## src/rtl/megabytebeat_pkg.sv

```systemverilog
`default_nettype none
// +----------------------------------------------------------------------+
// | Module      : megabytebeat_pkg                                       |
// | Description : Shared PCM sample types and constants for the          |
// |               bytebeat stream path.                                  |
// | Revision    : 1.0 - initial release                                  |
// +----------------------------------------------------------------------+
package megabytebeat_pkg;

  localparam int              PCM_W    = 8;
  localparam logic [PCM_W-1:0] PCM_MID = 8'h80;
  localparam int              PWM_BITS = 8;

  typedef logic [PCM_W-1:0] pcm_t;

endpackage : megabytebeat_pkg
`default_nettype wire

```

## src/rtl/pcm_fifo.sv

```systemverilog
`default_nettype none
// +----------------------------------------------------------------------+
// | Module      : pcm_fifo                                               |
// | Description : Small synchronous FIFO of PCM samples. Pointers carry  |
// |               one extra bit so full and empty are distinguishable.   |
// | Revision    : 1.0 - initial release                                  |
// +----------------------------------------------------------------------+
module pcm_fifo
  import megabytebeat_pkg::*;
#(
  parameter int DEPTH = 4
) (
  input  logic                     clk,
  input  logic                     rst_n,
  input  logic                     push,
  input  logic                     pop,
  input  pcm_t                     data,
  output pcm_t                     head,
  output logic [$clog2(DEPTH):0]   level,
  output logic                     full,
  output logic                     empty
);

  localparam int c_aw = $clog2(DEPTH);

  pcm_t            r_mem [DEPTH];
  logic [c_aw:0]   r_wptr;
  logic [c_aw:0]   r_rptr;
  logic            w_do_push;
  logic            w_do_pop;

  // A full FIFO never overwrites and an empty one never advances.
  assign w_do_push = push && !full;
  assign w_do_pop  = pop && !empty;

  // Storage and pointers; the MSB of each pointer is the wrap marker.
  always_ff @(posedge clk or negedge rst_n) begin
    if (!rst_n) begin
      r_wptr <= '0;
      r_rptr <= '0;
      for (int i = 0; i < DEPTH; i++) begin
        r_mem[i] <= '0;
      end
    end else begin
      if (w_do_push) begin
        r_mem[r_wptr[c_aw-1:0]] <= data;
        r_wptr                  <= r_wptr + 1'b1;
      end
      if (w_do_pop) begin
        r_rptr <= r_rptr + 1'b1;
      end
    end
  end

  assign head  = r_mem[r_rptr[c_aw-1:0]];
  assign level = r_wptr - r_rptr;
  assign full  = (level == (c_aw + 1)'(DEPTH));
  assign empty = (r_wptr == r_rptr);

endmodule : pcm_fifo
`default_nettype wire

```

## src/rtl/pcm_stream_sink.sv

```systemverilog
`default_nettype none
// +----------------------------------------------------------------------+
// | Module      : pcm_stream_sink                                        |
// | Description : Back-pressuring consumer of a bytebeat PCM stream.     |
// |               Buffers samples, releases one per sample tick and      |
// |               renders the current sample as 8-bit PWM audio.         |
// | Revision    : 1.0 - initial release                                  |
// +----------------------------------------------------------------------+
module pcm_stream_sink
  import megabytebeat_pkg::*;
#(
  parameter int DEPTH    = 4,
  parameter int RATE_DIV = 512
) (
  input  logic                     clk,
  input  logic                     rst_n,
  input  logic [PCM_W-1:0]         pcm_in,
  input  logic                     pcm_in_vld,
  output logic                     pcm_in_rdy,
  input  logic                     clear_underrun,
  output logic                     pwm,
  output logic [$clog2(DEPTH):0]   level,
  output logic                     underrun
);

  localparam int c_cnt_w = (RATE_DIV > 2) ? $clog2(RATE_DIV) : 1;
  localparam logic [c_cnt_w-1:0] c_tick_val = c_cnt_w'(RATE_DIV - 1);

  logic                 r_run;
  logic [c_cnt_w-1:0]   r_rate_cnt;
  pcm_t                 r_pending;
  pcm_t                 r_duty;
  logic [PWM_BITS-1:0]  r_pwm_cnt;
  logic                 r_pwm;
  logic                 r_underrun;

  logic                 w_tick;
  logic                 w_push;
  logic                 w_pop;
  logic                 w_full;
  logic                 w_empty;
  pcm_t                 w_head;

  // Ready depends only on registered state, never on the producer's valid.
  assign w_tick     = (r_rate_cnt == c_tick_val);
  assign pcm_in_rdy = r_run && !w_full;
  assign w_push     = pcm_in_vld && pcm_in_rdy;
  assign w_pop      = w_tick && !w_empty;

  pcm_fifo #(
    .DEPTH (DEPTH)
  ) u_fifo (
    .clk   (clk),
    .rst_n (rst_n),
    .push  (w_push),
    .pop   (w_pop),
    .data  (pcm_in),
    .head  (w_head),
    .level (level),
    .full  (w_full),
    .empty (w_empty)
  );

  // Run flop delays acceptance so the reset-release edge never transfers.
  always_ff @(posedge clk or negedge rst_n) begin
    if (!rst_n) r_run <= 1'b0;
    else        r_run <= 1'b1;
  end

  // Sample-rate divider; the terminal count cycle is the tick.
  always_ff @(posedge clk or negedge rst_n) begin
    if (!rst_n)      r_rate_cnt <= '0;
    else if (w_tick) r_rate_cnt <= '0;
    else             r_rate_cnt <= r_rate_cnt + 1'b1;
  end

  // Pending sample takes the FIFO head on a tick; an empty tick holds it.
  always_ff @(posedge clk or negedge rst_n) begin
    if (!rst_n)     r_pending <= PCM_MID;
    else if (w_pop) r_pending <= w_head;
  end

  // Sticky underrun: an empty tick sets it and outranks a clear request.
  always_ff @(posedge clk or negedge rst_n) begin
    if (!rst_n)                  r_underrun <= 1'b0;
    else if (w_tick && w_empty)  r_underrun <= 1'b1;
    else if (clear_underrun)     r_underrun <= 1'b0;
  end

  // PWM: duty reloads only as the counter wraps so a period is never split.
  always_ff @(posedge clk or negedge rst_n) begin
    if (!rst_n) begin
      r_pwm_cnt <= '0;
      r_duty    <= PCM_MID;
      r_pwm     <= 1'b0;
    end else begin
      r_pwm_cnt <= r_pwm_cnt + 1'b1;
      if (r_pwm_cnt == '1) begin
        r_duty <= r_pending;
      end
      r_pwm <= (r_pwm_cnt < r_duty);
    end
  end

  assign pwm      = r_pwm;
  assign underrun = r_underrun;

endmodule : pcm_stream_sink
`default_nettype wire

```

## config.mk

```make
export PLATFORM = asap7
export DESIGN_NAME = pcm_stream_sink
export DESIGN_NICKNAME = d
export VERILOG_FILES = /design/src/rtl/megabytebeat_pkg.sv /design/src/rtl/pcm_fifo.sv /design/src/rtl/pcm_stream_sink.sv
export SDC_FILE = /design/constraint.sdc
export NUM_CORES = 1
export LEC_CHECK = 0
export ABC_AREA = 0
export BUFFER_PORTS_ARGS = -buffer_cell BUFx2_ASAP7_75t_R
export CAP_MARGIN = 20
export CORE_MARGIN = 1
export CORE_UTILIZATION = 25
export CORNER = WC
export CTS_CLUSTER_DIAMETER = 50
export CTS_CLUSTER_SIZE = 25
export DETAILED_ROUTE_END_ITERATION = 7
export PLACE_DENSITY = 0.51
export SETUP_SLACK_MARGIN = 30.0
export SYNTH_ARGS = -nofsm -noshare
export SYNTH_HDL_FRONTEND = slang
export SYNTH_SLANG_ARGS = --single-unit
```

## constraint.sdc

```tcl
# times in ps, capacitances in fF
create_clock -name clk -period 545 [get_ports clk]
set_input_delay 163.5 -clock clk [delete_from_list [all_inputs] [get_ports clk]]
set_output_delay 163.5 -clock clk [all_outputs]
set_load 5 [all_outputs]
```

# Word level (Yosys, flattened, before mapping)
# Cells that the tools add are included.
[word_totals]
ff_bits = 74
inputBits = 12
output_inout_bits = 6
wordCells = 47
[op_classes]
n_addsub = 5
order_cmp = 4
eq_ne = 4
muxes = 9
n_bitwise = 2
n_reduce_logical = 10
[op_table]
columns = ["op", "count"]
rows = [
  ["32-bit bitwise mux", 1],
  ["8-bit two-way mux", 3],
  ["8-bit binary-select mux with 2-bit select", 1],
  ["8-bit demux with 2-bit select", 1],
  ["9-bit by 1-bit adder with 9-bit output (second input constant)", 1],
  ["9-bit == test (second input constant)", 1],
  ["9-bit two-way mux", 1],
  ["8-bit by 1-bit adder with 8-bit output (second input constant)", 1],
  ["8-bit == test (second input constant)", 1],
  ["8-bit less-than comparator", 1],
  ["1-bit logical AND", 7],
  ["3-bit by 1-bit adder with 3-bit output (second input constant)", 2],
  ["3-bit >= comparator (second input constant)", 2],
  ["2-bit inverter with 3-bit output", 2],
  ["3-bit == test", 1],
  ["3-bit == test (second input constant)", 1],
  ["3-bit by 1-bit less-than comparator with 1-bit output (second input constant)", 1],
  ["3-bit subtractor", 1],
  ["1-bit logical NOT", 2],
  ["1-bit two-way mux", 2],
  ["2-bit nonzero test", 1],
]

# Depth between registers and ports, before layout
# Gate-level depths: netlist (run 1).
[logic_depth]
ltp_word = 6
ltp_mapped = 10
mapped_depth_nobuf = 8

# Modules after synthesis
# From an unflattened synthesis (run 1), not the netlist that was laid out.
[unflattened]
hier_cells = 355
area_unflattened_um2 = 55.156
[modules_own_cells]
columns = ["mod", "instances", "cells_per_inst", "area_each_um2", "seq_area_each_um2"]
rows = [
  ["pcm_fifo", 1, 221, 31.172, 14.405],
  ["pcm_stream_sink", 1, 134, 23.984, 13.647],
]

# Worst setup path after synthesis (run 1)
# OpenSTA, ideal clock, no wires.
[synth_timing]
path_type = "flip-flop to output port"
startpoint = "register u_fifo.r_rptr[0]"
endpoint = "output port pcm_in_rdy"
t_arrival_ps = 439.3
required_ps = 381.5
path_slack_ps = -57.8
path_stages_with_launch = 7
n_path_buf = 0
cell_sequence = "DFFASRHQNx1 -> INVx1 -> NAND2x1 -> FAx1 -> INVx1 -> NOR2x1 -> AOI21x1"
[synth_between]
elab_chain_cells = 4
[synth_rtl]
columns = ["element", "line", "text"]
rows = [
  ["start: declaration", "pcm_fifo.sv:28", "logic [c_aw:0] r_rptr;"],
  ["start signal: assignment", "pcm_fifo.sv:50", "r_rptr <= r_rptr + 1'b1;"],
  ["3-bit subtractor", "pcm_fifo.sv:56", "assign level = r_wptr - r_rptr;"],
  ["via level[1]", "pcm_stream_sink.sv:22", "output logic [$clog2(DEPTH):0] level,"],
  ["3-bit == test", "pcm_fifo.sv:57", "assign full = (level == (c_aw + 1)'(DEPTH));"],
  ["1-bit logical NOT", "pcm_stream_sink.sv:46", "assign pcm_in_rdy = r_run && !w_full;"],
  ["1-bit logical AND", "pcm_stream_sink.sv:46", ""],
  ["end: declaration", "pcm_stream_sink.sv:19", "output logic pcm_in_rdy,"],
]
# The timed path passes the listed nets, and every way through them passes these cells.

# Worst setup path after layout (run 1)
[layout_timing]
startpoint = "register u_fifo.r_rptr[0]"
endpoint = "output port pcm_in_rdy"
[layout_between]
elab_chain_cells = 4
[layout_rtl]
columns = ["element", "line"]
rows = [
  ["3-bit subtractor", "pcm_fifo.sv:56"],
  ["3-bit == test", "pcm_fifo.sv:57"],
  ["1-bit logical NOT", "pcm_stream_sink.sv:46"],
  ["1-bit logical AND", "pcm_stream_sink.sv:46"],
]
# No other way between the ends.

==> summary.md, run 1 <==
| Metric | Value |
|---|---|
| Worst Hold Class | `in2reg` |
| Main synth FF type | `DFFASRHQNx1` |
| TritonCTS clock tree | `done` |
| Average wire per standard cell | `1.78 um` |
| CP max FO | `2` |
| Max Transition Viols Final | `0` |
| Final WL | `963 um` |
| Post-route cell area | `63.5 um2` |
| Failing checks | `setup timing` |
| Worst slew margin | `0.458` |
| Peak Freq | `1700 MHz` |
| CP delay by family, top | `flip-flops` |
| Reg power frac | `0.416` |
| Lkg Pwr | `630 nW` |
| Comb pwr share | `0.367` |
| Slowest cell on the critical path | `DFFASRHQNx1` |
| Sw Ratio | `0.326` |
| FFs w/ async S/R, synth | `1.00` |
| Core ar. | `206 um2` |
| Arrival time worst endpoint | `424 ps` |
| Pre-CTS setup slack | `28.7 ps` |
| Most frequent cell after synthesis | `DFFASRHQNx1` |
| Post-Place Cell Area | `59.8 um2` |
| WHS Path Cells | `2` |
| Synth Register Bits | `74` |
| Worst VDD drop | `1.23 mV` |
| Switching pwr | `0.128 mW` |
| Period utilization | `1.08` |
| Final hold slack | `75.5 ps` |
| Diode count | `0` |
| Pwr/cell area | `6200 nW/um2` |
| Tmin final | `587 ps` |
| DR WL M3 | `498 um` |
| CTS buffer count | `9` |
| Synth top area share | `0.537` |
| Remaining Overflow, GRT | `0` |
| Worst path cell trace | `INVx2 > NAND2x2 > FAx1 > INVx2 > NOR2x2 > AOI21x1 > BUFx3` |
| Die area | `271 um2` |
| CP endpoint kind | `primary output` |
| Worst Skew | `6.41 ps` |
| Mapped cell area | `52.2 um2` |
| Largest net degree at the start of global routing | `35` |
| Syn avg cell area | `0.166 um2` |
| Crit path required time | `382 ps` |
| Total internal power | `0.265 mW` |
| I/O pin count | `18` |
| Final Total Pwr | `0.394 mW` |
| Worst path most repeated cell | `INVx2` |
| Clock Path Buffers | `2` |
| TritonCTS Sinks | `74` |
| Gpl congestion | `0.534` |
| Worst path bufs/invs | `3` |
| Worst-skew pair later-pin latency | `93 ps` |
| Fraction of layout cells with a size suffix above 1 | `0.387` |
| Clock Power Share | `0.218` |
| H-tree depth | `3` |
| NumNets Final | `442` |
| Seq/Total Area, Yosys | `0.537` |
| R2R depth | `10` |
| All-layer global routing usage | `0.0414` |
| CTS Root Cell | `BUFx4` |
| Area grow syn2layout | `21.6%` |
| Top cells by count, synth | `DFFASRHQNx1, NAND2x1, OA21x2` |
| Worst Tran Pin Value | `173 ps` |
| Largest area contributor in the netlist | `DFFASRHQNx1` |
| Yosys warns | `1` |
| Worst Setup Start Kind | `flop` |
| Placed Instances | `510` |
| Initial cell density of the core | `0.253` |
| Vias in the first global route | `2958` |
| Finished Layout Cells | `540` |
| WL M2 | `388 um` |
| CP Depth | `7` |
| Setup violations, final | `4` |
| Crit-path max cell delay | `106 ps` |
| First-pass GRT wire length | `1410 um` |
| Remaining antenna violation count | `0` |
| Clock transition at path regs | `34 ps` |
| Reg2Reg Setup Slack | `16 ps` |
| Final worst slack | `-42.0 ps` |
| Via count | `3234` |
| Die span in y | `16.5 um` |
| Dpl hpwl | `598 um` |
| Synth cell types | `26` |
| RSZ-0062 raised after global routing | `true` |
| Max Cap Viol | `0` |
| Residual DRC count | `0` |
| Initial DRC count | `59` |
| First-pass DRT Iterations | `3` |
| Largest cells by area after synthesis | `DFFASRHQNx1, OA21x2, NAND2x1` |
| Fin. Hold Viols | `0` |
| Row cnt | `53` |
| Critical setup path kind | `reg2out` |
| Port-buffer cells | `17` |
| Die width | `16.5 um` |
| Syn Inst Count | `314` |
| Vias per cell | `5.99` |
| Status | `complete, but fails checks` |
| DR WL M4 | `54 um` |
| Top routing layer in use | `M5` |
==> path summary, 6_finish.rpt <==
check,startpoint,endpoint
max,u_fifo.r_rptr[0]$_DFFE_PN0P_,pcm_in_rdy
min,clear_underrun,underrun$_DFFE_PN0P_
max reg2reg,u_fifo.r_rptr[0]$_DFFE_PN0P_,r_pending[6]$_DFFE_PN0P_
min reg2reg,underrun$_DFFE_PN0P_,underrun$_DFFE_PN0P_
max in group asynchronous,rst_n,u_fifo.r_mem[14]$_DFFE_PN0P_
min in group asynchronous,rst_n,u_fifo.r_mem[24]$_DFFE_PN0P_
==> layout by cell type, fill, tap and decap left out, drive strengths merged, types with 7 or more instances in the layout <==
master	count
AND2	18
AND3	7
AO21	19
AO211	8
AOI21	16
BUF	51
DFFASRHQN	74
INV	23
NAND2	38
OA21	35
OA211	10
OR2	13
OR3	8
TIEHI	75
XNOR2	9
XOR2	13
==> area by class of cell <==
type                       count  area [um2]
clock buffer                  13        1.55
clock inverter                 3       0.248
fill                         956         143
inverter                      20       0.919
multi-input combinational    211        23.3
sequential                    74        28.1
tap                          106        3.09
tie                           75        3.28
timing repair buffer          38        3.05
==> timing repair <==
action                                  CTS  global route
gates resized for setup                  10             0
endpoints found under the setup margin   42            45
setup buffers                             4             6
hold buffers                              0             0
hold endpoints to repair                  0             0
pin swaps                                 4             6
cloned                                    0             4
==> metal layers <==
metal | vias up | global-route usage
M1 | 1218 | -
M2 | 1907 | 0.0920
M3 | 92 | 0.0819
M4 | 17 | 0.0174
M5 | 0 | 0.0119
M6 | 0 | 0
M7 | - | 0
==> power by group through the flow <==
| stage | combinational [mW] | sequential [mW] | clock [mW] |
|---|---|---|---|
| after floorplan | 0.116 | 0.164 | 0 |
| after global placement | 0.129 | 0.166 | 0 |
| after detailed placement | 0.129 | 0.166 | 0 |
| after CTS | 0.135 | 0.164 | 0.0882 |
| after global routing | 0.151 | 0.165 | 0.0915 |
| final | 0.144 | 0.164 | 0.0857 |
==> through the flow <==
| stage | util | TNS, ps |
|---|---|---|
| detailed placement | 0.290 | 0 |
| finish | 0.308 | -74.8 |
| global placement | 0.290 | 0 |
| CTS | 0.301 | -98.0 |
| floorplan | - | 0 |
| global route | 0.308 | -145 |
==> flip-flops by register name, summed over array words and instances, names as in the netlist <==
name and cells:
u_fifo.r_mem 32, r_rate_cnt 9, r_duty 8, r_pending 8, r_pwm_cnt 8, u_fifo.r_rptr 3
u_fifo.r_wptr 3, pwm 1, r_run 1, underrun 1
==> cells by family after synthesis <==
group                    after synthesis  synth area share
adder cells (fa/ha/maj)                1           0.00391
buffers and inverters                 32            0.0355
AND/OR/NAND/NOR                       89             0.150
XOR/XNOR                              22            0.0676
other                                  1          0.000838
flip-flops                            74             0.537
AO/OA/AOI/OAI                         95             0.205
(Power assumes the default switching activity.)
==> inputs of run 2 (changes only) <==
- CTS_BUF_LIST: unset -> BUFx4_ASAP7_75t_R BUFx8_ASAP7_75t_R
==> run 2 against run 1 <==
The run still ends with setup timing unresolved. Wire length up 0.10%. Clock-buffer cell count down 1. Sequential share of layout area up 0.081 points. Cell area down 0.18%. Critical path type unchanged.
==> summary.md, run 2 (synthesis results as in run 1) <==
| Metric | Value |
|---|---|
| Status | `complete, but fails checks (unchanged)` |
| Failing checks | `setup timing (unchanged)` |
| Remaining antenna violation count | `0 (unchanged)` |
| Peak Freq | `1700 MHz (about the same)` |
| Worst Hold Class | `in2reg (unchanged)` |
| Remaining Overflow, GRT | `0 (unchanged)` |
| Max Cap Viol | `0 (unchanged)` |
| Dpl hpwl | `598 um (unchanged)` |
| Vias in the first global route | `2955 (was 2958)` |
| Worst Setup Start Kind | `flop (unchanged)` |
| Final worst slack | `-42.2 ps (was -42.0 ps)` |
| Worst Tran Pin Value | `176 ps (was 173 ps)` |
| Most common cell after layout, fill and taps aside | `TIEHIx1 (unchanged)` |
| FILL cells | `958 (was 956)` |
| Average wire per standard cell | `1.79 um (was 1.78 um)` |
| M2 Usage GRT | `0.0920 (unchanged)` |
| Initial cell density of the core | `0.253 (unchanged)` |
| CP max FO | `2 (unchanged)` |
| Worst path cell trace | `INVx2 > NAND2x2 > FAx1 > INVx2 > NOR2x2 > AOI21x1 > BUFx3 (unchanged)` |
| First-pass DRT Iterations | `3 (unchanged)` |
| I/O pin count | `18 (unchanged)` |
| Register with the most flip-flops | `u_fifo.r_mem (unchanged)` |
| Vias per cell | `6.02 (was 5.99)` |
| Die area | `271 um2 (unchanged)` |
| CTS Root Cell | `BUFx4 (unchanged)` |
| Gpl congestion | `0.534 (unchanged)` |
| Via count | `3253 (was 3234)` |
| CP endpoint kind | `primary output (unchanged)` |
| Final hold slack | `75.5 ps (about the same)` |
| Diode count | `0 (unchanged)` |
| Fin. Hold Viols | `0 (unchanged)` |
| Fraction of layout cells with a size suffix above 1 | `0.387 (unchanged)` |
| M3 Usage GRT | `0.0819 (unchanged)` |
| M4 Use GR | `0.0174 (unchanged)` |
| Tmin final | `587 ps (about the same)` |
| Worst path most repeated cell | `INVx2 (unchanged)` |
| Clock transition at path regs | `34 ps (about the same)` |
| Largest net degree at the start of global routing | `35 (unchanged)` |
| R2R Path End | `r_pending[6]$_DFFE_PN0P_ (unchanged)` |
| RSZ-0062 raised after global routing | `true (unchanged)` |
| Period utilization | `1.08 (about the same)` |
| R2R depth | `10 (unchanged)` |
| TritonCTS Sinks | `74 (unchanged)` |
| Die span in y | `16.5 um (unchanged)` |
| Crit-path max cell delay | `106 ps (about the same)` |
| Crit path required time | `382 ps (about the same)` |
| Pwr/cell area | `6140 nW/um2 (was 6200 nW/um2)` |
| Multi-input logic area | `23.3 um2 (unchanged)` |
| CP startpoint | `u_fifo.r_rptr[0]$_DFFE_PN0P_ (unchanged)` |
| CTS buffer count | `9 (unchanged)` |
| Commonest non-fill, non-tap cells in the layout | `TIEHIx1, DFFASRHQNx1, NAND2x1 (unchanged)` |
| Storage cell area | `28.1 um2 (unchanged)` |
| Crit Reg-Reg Startpoint | `u_fifo.r_rptr[0]$_DFFE_PN0P_ (unchanged)` |
| Residual DRC count | `0 (unchanged)` |
| Crit path to | `pcm_in_rdy (unchanged)` |
| Worst hold start | `clear_underrun (unchanged)` |
| Critical setup path kind | `reg2out (unchanged)` |
| Finished Layout Cells | `540 (unchanged)` |
| Port-buffer cells | `17 (unchanged)` |
| Max Transition Viols Final | `0 (unchanged)` |
| Slowest cell on the critical path | `DFFASRHQNx1 (unchanged)` |
| Lkg Pwr | `627 nW (was 630 nW)` |
| Final WL | `964 um (was 963 um)` |
| Core ar. | `206 um2 (unchanged)` |
| Placed Instances | `510 (unchanged)` |
| Pre-CTS setup slack | `28.7 ps (unchanged)` |
| Setup violations, final | `4 (unchanged)` |
| Clock Path Buffers | `2 (unchanged)` |
| H-tree depth | `3 (unchanged)` |
| Reg2Reg Setup Slack | `16 ps (about the same)` |
| First-pass GRT wire length | `1410 um (about the same)` |
| Row cnt | `53 (unchanged)` |
| Worst VDD drop | `1.23 mV (about the same)` |
| NumNets Final | `442 (unchanged)` |
| Worst Skew | `6.41 ps (about the same)` |
| Global route hottest layer | `M2 (unchanged)` |
| Arrival time worst endpoint | `424 ps (about the same)` |
| Die width | `16.5 um (unchanged)` |
| Number of flip-flops under the largest register name | `32 (unchanged)` |
| TritonCTS clock tree | `done (unchanged)` |
| Area grow syn2layout | `21.4% (was 21.6%)` |
| Worst slew margin | `0.451 (was 0.458)` |
| Worst-skew pair later-pin latency | `93 ps (about the same)` |
| All-layer global routing usage | `0.0414 (unchanged)` |
| Initial DRC count | `54 (was 59)` |
| Largest regs | `u_fifo.r_mem (32), r_rate_cnt (9) (unchanged)` |
run 2: worst min-delay path by stage:
stage,depth (start not counted),slack [ps],end
2_1_floorplan,1,79,underrun$_DFFE_PN0P_
3_3_place_gp,1,82,underrun$_DFFE_PN0P_
3_5_place_dp,1,84,r_pending[3]$_DFFE_PN0P_
4_1_cts,2,72,underrun$_DFFE_PN0P_
5_1_grt,2,67,underrun$_DFFE_PN0P_
6_report,2,76,underrun$_DFFE_PN0P_
run 2: layer usage:
| metal | vias up | wire (um) |
|---|---|---|
| M1 | 1218 | - |
| M2 | 1919 | 388 |
| M3 | 99 | 500 |
| M4 | 17 | 54 |
| M5 | 0 | 21 |
| M6 | 0 | 0 |
| M7 | - | 0 |
run 2: stage by stage:
step	util	instance area, um2	TNS, ps	total power [mW]
after CTS	0.301	62.0	-97.4	0.382
final	0.307	63.4	-74.9	0.389
after global routing	0.307	63.4	-145	0.403
after floorplan	-	56.0	0	0.279
after detailed placement	0.290	59.8	0	0.296
after global placement	0.290	59.8	0	0.295
run 2: power breakdown:
group / switching [mW] / total (mW) / leakage (nW) / internal [mW]
combinational: 0.0652 / 0.144 / 426 / 0.0786
sequential: 0.0196 / 0.164 / 173 / 0.144
clock: 0.0433 / 0.0812 / 27.7 / 0.0379
run 2: layout make-up:
cell class / count / area share
Clock inverter: 4 / 0.00483
Inverter: 20 / 0.0145
Tie cell: 75 / 0.0517
Clock buffer: 12 / 0.0216
Timing Repair Buffer: 38 / 0.0481
Sequential cell: 74 / 0.443
Tap cell: 106 / 0.0488
Multi-Input combinational cell: 211 / 0.368
run 2: repair_timing:
item                       4_1_cts  5_1_grt
gates resized for setup         10        0
hold buffers                     0        0
setup endpoints to repair       42       45
cloned                           0        4
pin swaps                        4        6
setup buffers                    4        6
hold endpoints to repair         0        0
run 2: worst max-delay path: cells and delay by family (launching register included):
| kind | cells | cell delay (ps) |
|---|---|---|
| DFF | 1 | 106 |
| adders and majority gates | 1 | 74 |
| AOI/OAI and AO/OA | 1 | 18 |
| and+or+nand+nor | 2 | 37 |
| buffers and inverters | 3 | 96 |
==> inputs of run 3 (changes only) <==
- CORE_MARGIN: 1 -> 2
- SYNTH_HIERARCHICAL: unset -> 1
- SYNTH_MINIMUM_KEEP_SIZE: unset -> 0
==> run 3 against run 2 <==
The flow still finishes with violations (setup timing). Wire length up 10%. Sequential cell count unchanged. Clock-buffer cell count increased by 1. First-iteration DRC count increased by 130%. Synthesized area grew 5.6%. Via count increased by 15%. Sequential power shrank 7%. Maximum frequency shrank 3.4%. Cell area rose by 7.1%. Utilization grew 0.75 points. Clock power shrank 4.8%. Combinational power up 17%. Critical path type is now reg2reg.
==> summary.md, run 3 <==
| Metric | Value |
|---|---|
| Setup violations, final | `49 (was 4)` |
| Worst Setup Start Kind | `flop (unchanged)` |
| Crit Reg-Reg Startpoint | `u_fifo/r_rptr[0]$_DFFE_PN0P_ (was u_fifo.r_rptr[0]$_DFFE_PN0P_)` |
| Remaining antenna violation count | `0 (unchanged)` |
| Initial DRC count | `125 (was 54)` |
| Peak Freq | `1650 MHz (was 1700 MHz)` |
| Worst Skew | `5.70 ps (was 6.41 ps)` |
| Most frequent cell after synthesis | `DFFASRHQNx1 (unchanged)` |
| Critical setup path kind | `reg2reg (was reg2out)` |
| Hold EP | `underrun$_DFFE_PN0P_ (unchanged)` |
| Register with the most flip-flops | `u_fifo/r_mem (was u_fifo.r_mem)` |
| Tmin final | `608 ps (was 587 ps)` |
| Die span in y | `18.9 um (was 16.5 um)` |
| Max Cap Viol | `0 (unchanged)` |
| Vias in the first global route | `3430 (was 2955)` |
| Post-route cell area | `67.9 um2 (was 63.4 um2)` |
| Fraction of layout cells with a size suffix above 1 | `0.377 (was 0.387)` |
| WHS Path Cells | `2 (unchanged)` |
| Clock Path Buffers | `2 (unchanged)` |
| Top cells by count, synth | `DFFASRHQNx1, AO21x1, INVx1 (was DFFASRHQNx1, NAND2x1, OA21x2)` |
| Period utilization | `1.11 (was 1.08)` |
| Status | `complete, but fails checks (unchanged)` |
| Syn Inst Count | `355 (was 314)` |
| FILL cells | `1002 (was 958)` |
| Fin. Hold Viols | `0 (unchanged)` |
| Crit path required time | `630 ps (was 382 ps)` |
| Core ar. | `216 um2 (was 206 um2)` |
| R2R Path End | `u_fifo/r_mem[6]$_DFFE_PN0P_ (was r_pending[6]$_DFFE_PN0P_)` |
| Die area | `355 um2 (was 271 um2)` |
| Largest cells by area after synthesis | `DFFASRHQNx1, OA211x2, AO21x1 (was DFFASRHQNx1, OA21x2, NAND2x1)` |
| Largest regs | `u_fifo/r_mem (32), r_rate_cnt (9) (was u_fifo.r_mem (32), r_rate_cnt (9))` |
| Synth Register Bits | `74 (unchanged)` |
| Remaining Overflow, GRT | `0 (unchanged)` |
| Die width | `18.9 um (was 16.5 um)` |
| Largest area contributor in the netlist | `DFFASRHQNx1 (unchanged)` |
| First-pass GRT wire length | `1730 um (was 1410 um)` |
| Reg2Reg Setup Slack | `-63 ps (was 16 ps)` |
| All-layer global routing usage | `0.0369 (was 0.0414)` |
| I/O pin count | `18 (unchanged)` |
| Syn avg cell area | `0.155 um2 (was 0.166 um2)` |
| Reg power frac | `0.381 (was 0.421)` |
| Yosys warns | `33 (was 1)` |
| Residual DRC count | `0 (unchanged)` |
| Sw Ratio | `0.351 (was 0.329)` |
| Worst hold start | `clear_underrun (unchanged)` |
| Switching pwr | `0.140 mW (was 0.128 mW)` |
| Max Transition Viols Final | `0 (unchanged)` |
| Final Total Pwr | `0.399 mW (was 0.389 mW)` |
| FFs w/ async S/R, synth | `1.00 (unchanged)` |
| Dpl hpwl | `695 um (was 598 um)` |
| Gpl congestion | `0.526 (was 0.534)` |
| Failing checks | `setup timing (unchanged)` |
| TritonCTS clock tree | `done (unchanged)` |
| CTS Root Cell | `BUFx4 (unchanged)` |
| First-pass DRT Iterations | `3 (unchanged)` |
| Synth cell types | `33 (was 26)` |
| Port-buffer cells | `17 (unchanged)` |
| Placed Instances | `552 (was 510)` |
| Clock transition at path regs | `33 ps (was 34 ps)` |
| RSZ-0062 raised after global routing | `true (unchanged)` |
| NumNets Final | `491 (was 442)` |
| Worst VDD drop | `1.60 mV (was 1.23 mV)` |
| Area grow syn2layout | `23.1% (was 21.4%)` |
| TNS Setup | `-2301 ps (was -74.9 ps)` |
| Main synth FF type | `DFFASRHQNx1 (unchanged)` |
| Pwr/cell area | `5870 nW/um2 (was 6140 nW/um2)` |
| Via count | `3729 (was 3253)` |
| Post-Place Cell Area | `62.7 um2 (was 59.8 um2)` |
| H-tree depth | `3 (unchanged)` |
| Largest net degree at the start of global routing | `35 (unchanged)` |
| Average wire per standard cell | `1.81 um (was 1.79 um)` |
| Mapped cell area | `55.2 um2 (was 52.2 um2)` |
| Worst Hold Class | `in2reg (unchanged)` |
| Arrival time worst endpoint | `693 ps (was 424 ps)` |
| Most common cell after layout, fill and taps aside | `TIEHIx1 (unchanged)` |
| Clock Power Share | `0.194 (was 0.209)` |
| Final hold slack | `80.7 ps (was 75.5 ps)` |
| Pre-CTS setup slack | `-2.90 ps (was 28.7 ps)` |
| CTS buffer count | `9 (unchanged)` |
| TritonCTS Sinks | `74 (unchanged)` |
| Finished Layout Cells | `588 (was 540)` |
| CP max FO | `8 (was 2)` |
| Final WL | `1060 um (was 964 um)` |
| Number of flip-flops under the largest register name | `32 (unchanged)` |
| Initial cell density of the core | `0.256 (was 0.253)` |
| CP endpoint kind | `flop (was primary output)` |
| Worst slew margin | `0.259 (was 0.451)` |
| Synth top area share | `0.509 (was 0.537)` |
| Worst Tran Pin Value | `237 ps (was 176 ps)` |
| Total internal power | `0.258 mW (was 0.260 mW)` |
| Vias per cell | `6.34 (was 6.02)` |
| R2R depth | `15 (was 10)` |
| Diode count | `0 (unchanged)` |
| Final worst slack | `-62.5 ps (was -42.2 ps)` |
| Comb pwr share | `0.425 (was 0.371)` |
| Commonest non-fill, non-tap cells in the layout | `TIEHIx1, DFFASRHQNx1, AO21x1 (was TIEHIx1, DFFASRHQNx1, NAND2x1)` |
| Lkg Pwr | `736 nW (was 627 nW)` |
| Seq/Total Area, Yosys | `0.509 (was 0.537)` |
| Worst-skew pair later-pin latency | `92 ps (was 93 ps)` |
| Row cnt | `54 (was 53)` |
| Post-layout util | `0.315 (was 0.307)` |
-- run 3: worst max-delay path, stage by stage, from the launching register on --
cell	delay, ps
DFFASRHQNx1	103
BUFx2	40
BUFx3	27
BUFx6f	26
XOR2x2	43
OR2x6	43
NOR2x2	17
NOR2x2	20
BUFx2	32
BUFx3	25
BUFx3	26
AND2x4	36
AND3x4	45
BUFx6f	30
OA211x2	53
AO21x1	35
-- run 3: worst max-delay path by stage --
| stage | slack (ps) | from | end | cells past startpoint |
|---|---|---|---|---|
| final | -63 | u_fifo/r_rptr[0]$_DFFE_PN0P_ | u_fifo/r_mem[6]$_DFFE_PN0P_ | 15 |
| after global routing | -87 | u_fifo/r_rptr[0]$_DFFE_PN0P_ | pcm_in_rdy | 8 |
| after CTS | -65 | u_fifo/r_rptr[0]$_DFFE_PN0P_ | pcm_in_rdy | 8 |
| after detailed placement | -3 | u_fifo/r_rptr[0]$_DFFE_PN0P_ | u_fifo/r_mem[2]$_DFFE_PN0P_ | 12 |
| after global placement | 4 | u_fifo/r_rptr[0]$_DFFE_PN0P_ | u_fifo/r_mem[6]$_DFFE_PN0P_ | 12 |
| after floorplan | -96 | u_fifo/r_rptr[0]$_DFFE_PN0P_ | u_fifo/r_rptr[1]$_DFFE_PN0P_ | 13 |
-- run 3: area by class of cell --
class | instances | area, um2 | share of cell area
sequential | 74 | 28.1 | 0.413
clock buffer | 13 | 1.47 | 0.0217
tap | 108 | 3.15 | 0.0464
tie | 75 | 3.28 | 0.0483
inverter | 48 | 2.17 | 0.0320
timing repair buffer | 53 | 5.29 | 0.0779
multi-input combinational | 217 | 24.5 | 0.361
-- run 3: what timing repair did --
action                     CTS  global route
gates cloned                 5             0
setup endpoints to repair   46            50
gates resized for setup     35            13
setup buffers               15             5
hold buffers                 0             0
pin swaps                   27             4
-- run 3: layer usage --
metal  global-route usage  vias to the layer above  wire (um)
M1                      -                     1374          -
M2                 0.0822                     2142        422
M3                 0.0720                      199        532
M4                 0.0173                       14         94
M5                0.00844                        0         14
M6                      0                        0          0
M7                      0                        -          0
-- run 3: cells by family (layout without fill, tap and decap cells) --
| group | Yosys count | count (layout) | synth area share |
|---|---|---|---|
| and+or+nand+nor | 64 | 66 | 0.107 |
| DFF | 74 | 74 | 0.509 |
| buffers and inverters | 64 | 114 | 0.0698 |
| adders and majority gates | 1 | 1 | 0.00370 |
| AOI/OAI and AO/OA | 128 | 128 | 0.245 |
| other | 2 | 75 | 0.00159 |
| xor gates and xnor gates | 22 | 22 | 0.0645 |
-- run 3: power groups by stage --
stage | registers (mW) | logic (mW) | clock network [mW]
3_3_place_gp | 0.154 | 0.134 | 0
3_5_place_dp | 0.155 | 0.134 | 0
6_report | 0.152 | 0.169 | 0.0773
2_1_floorplan | 0.155 | 0.117 | 0
4_1_cts | 0.152 | 0.161 | 0.0791
5_1_grt | 0.153 | 0.179 | 0.0834
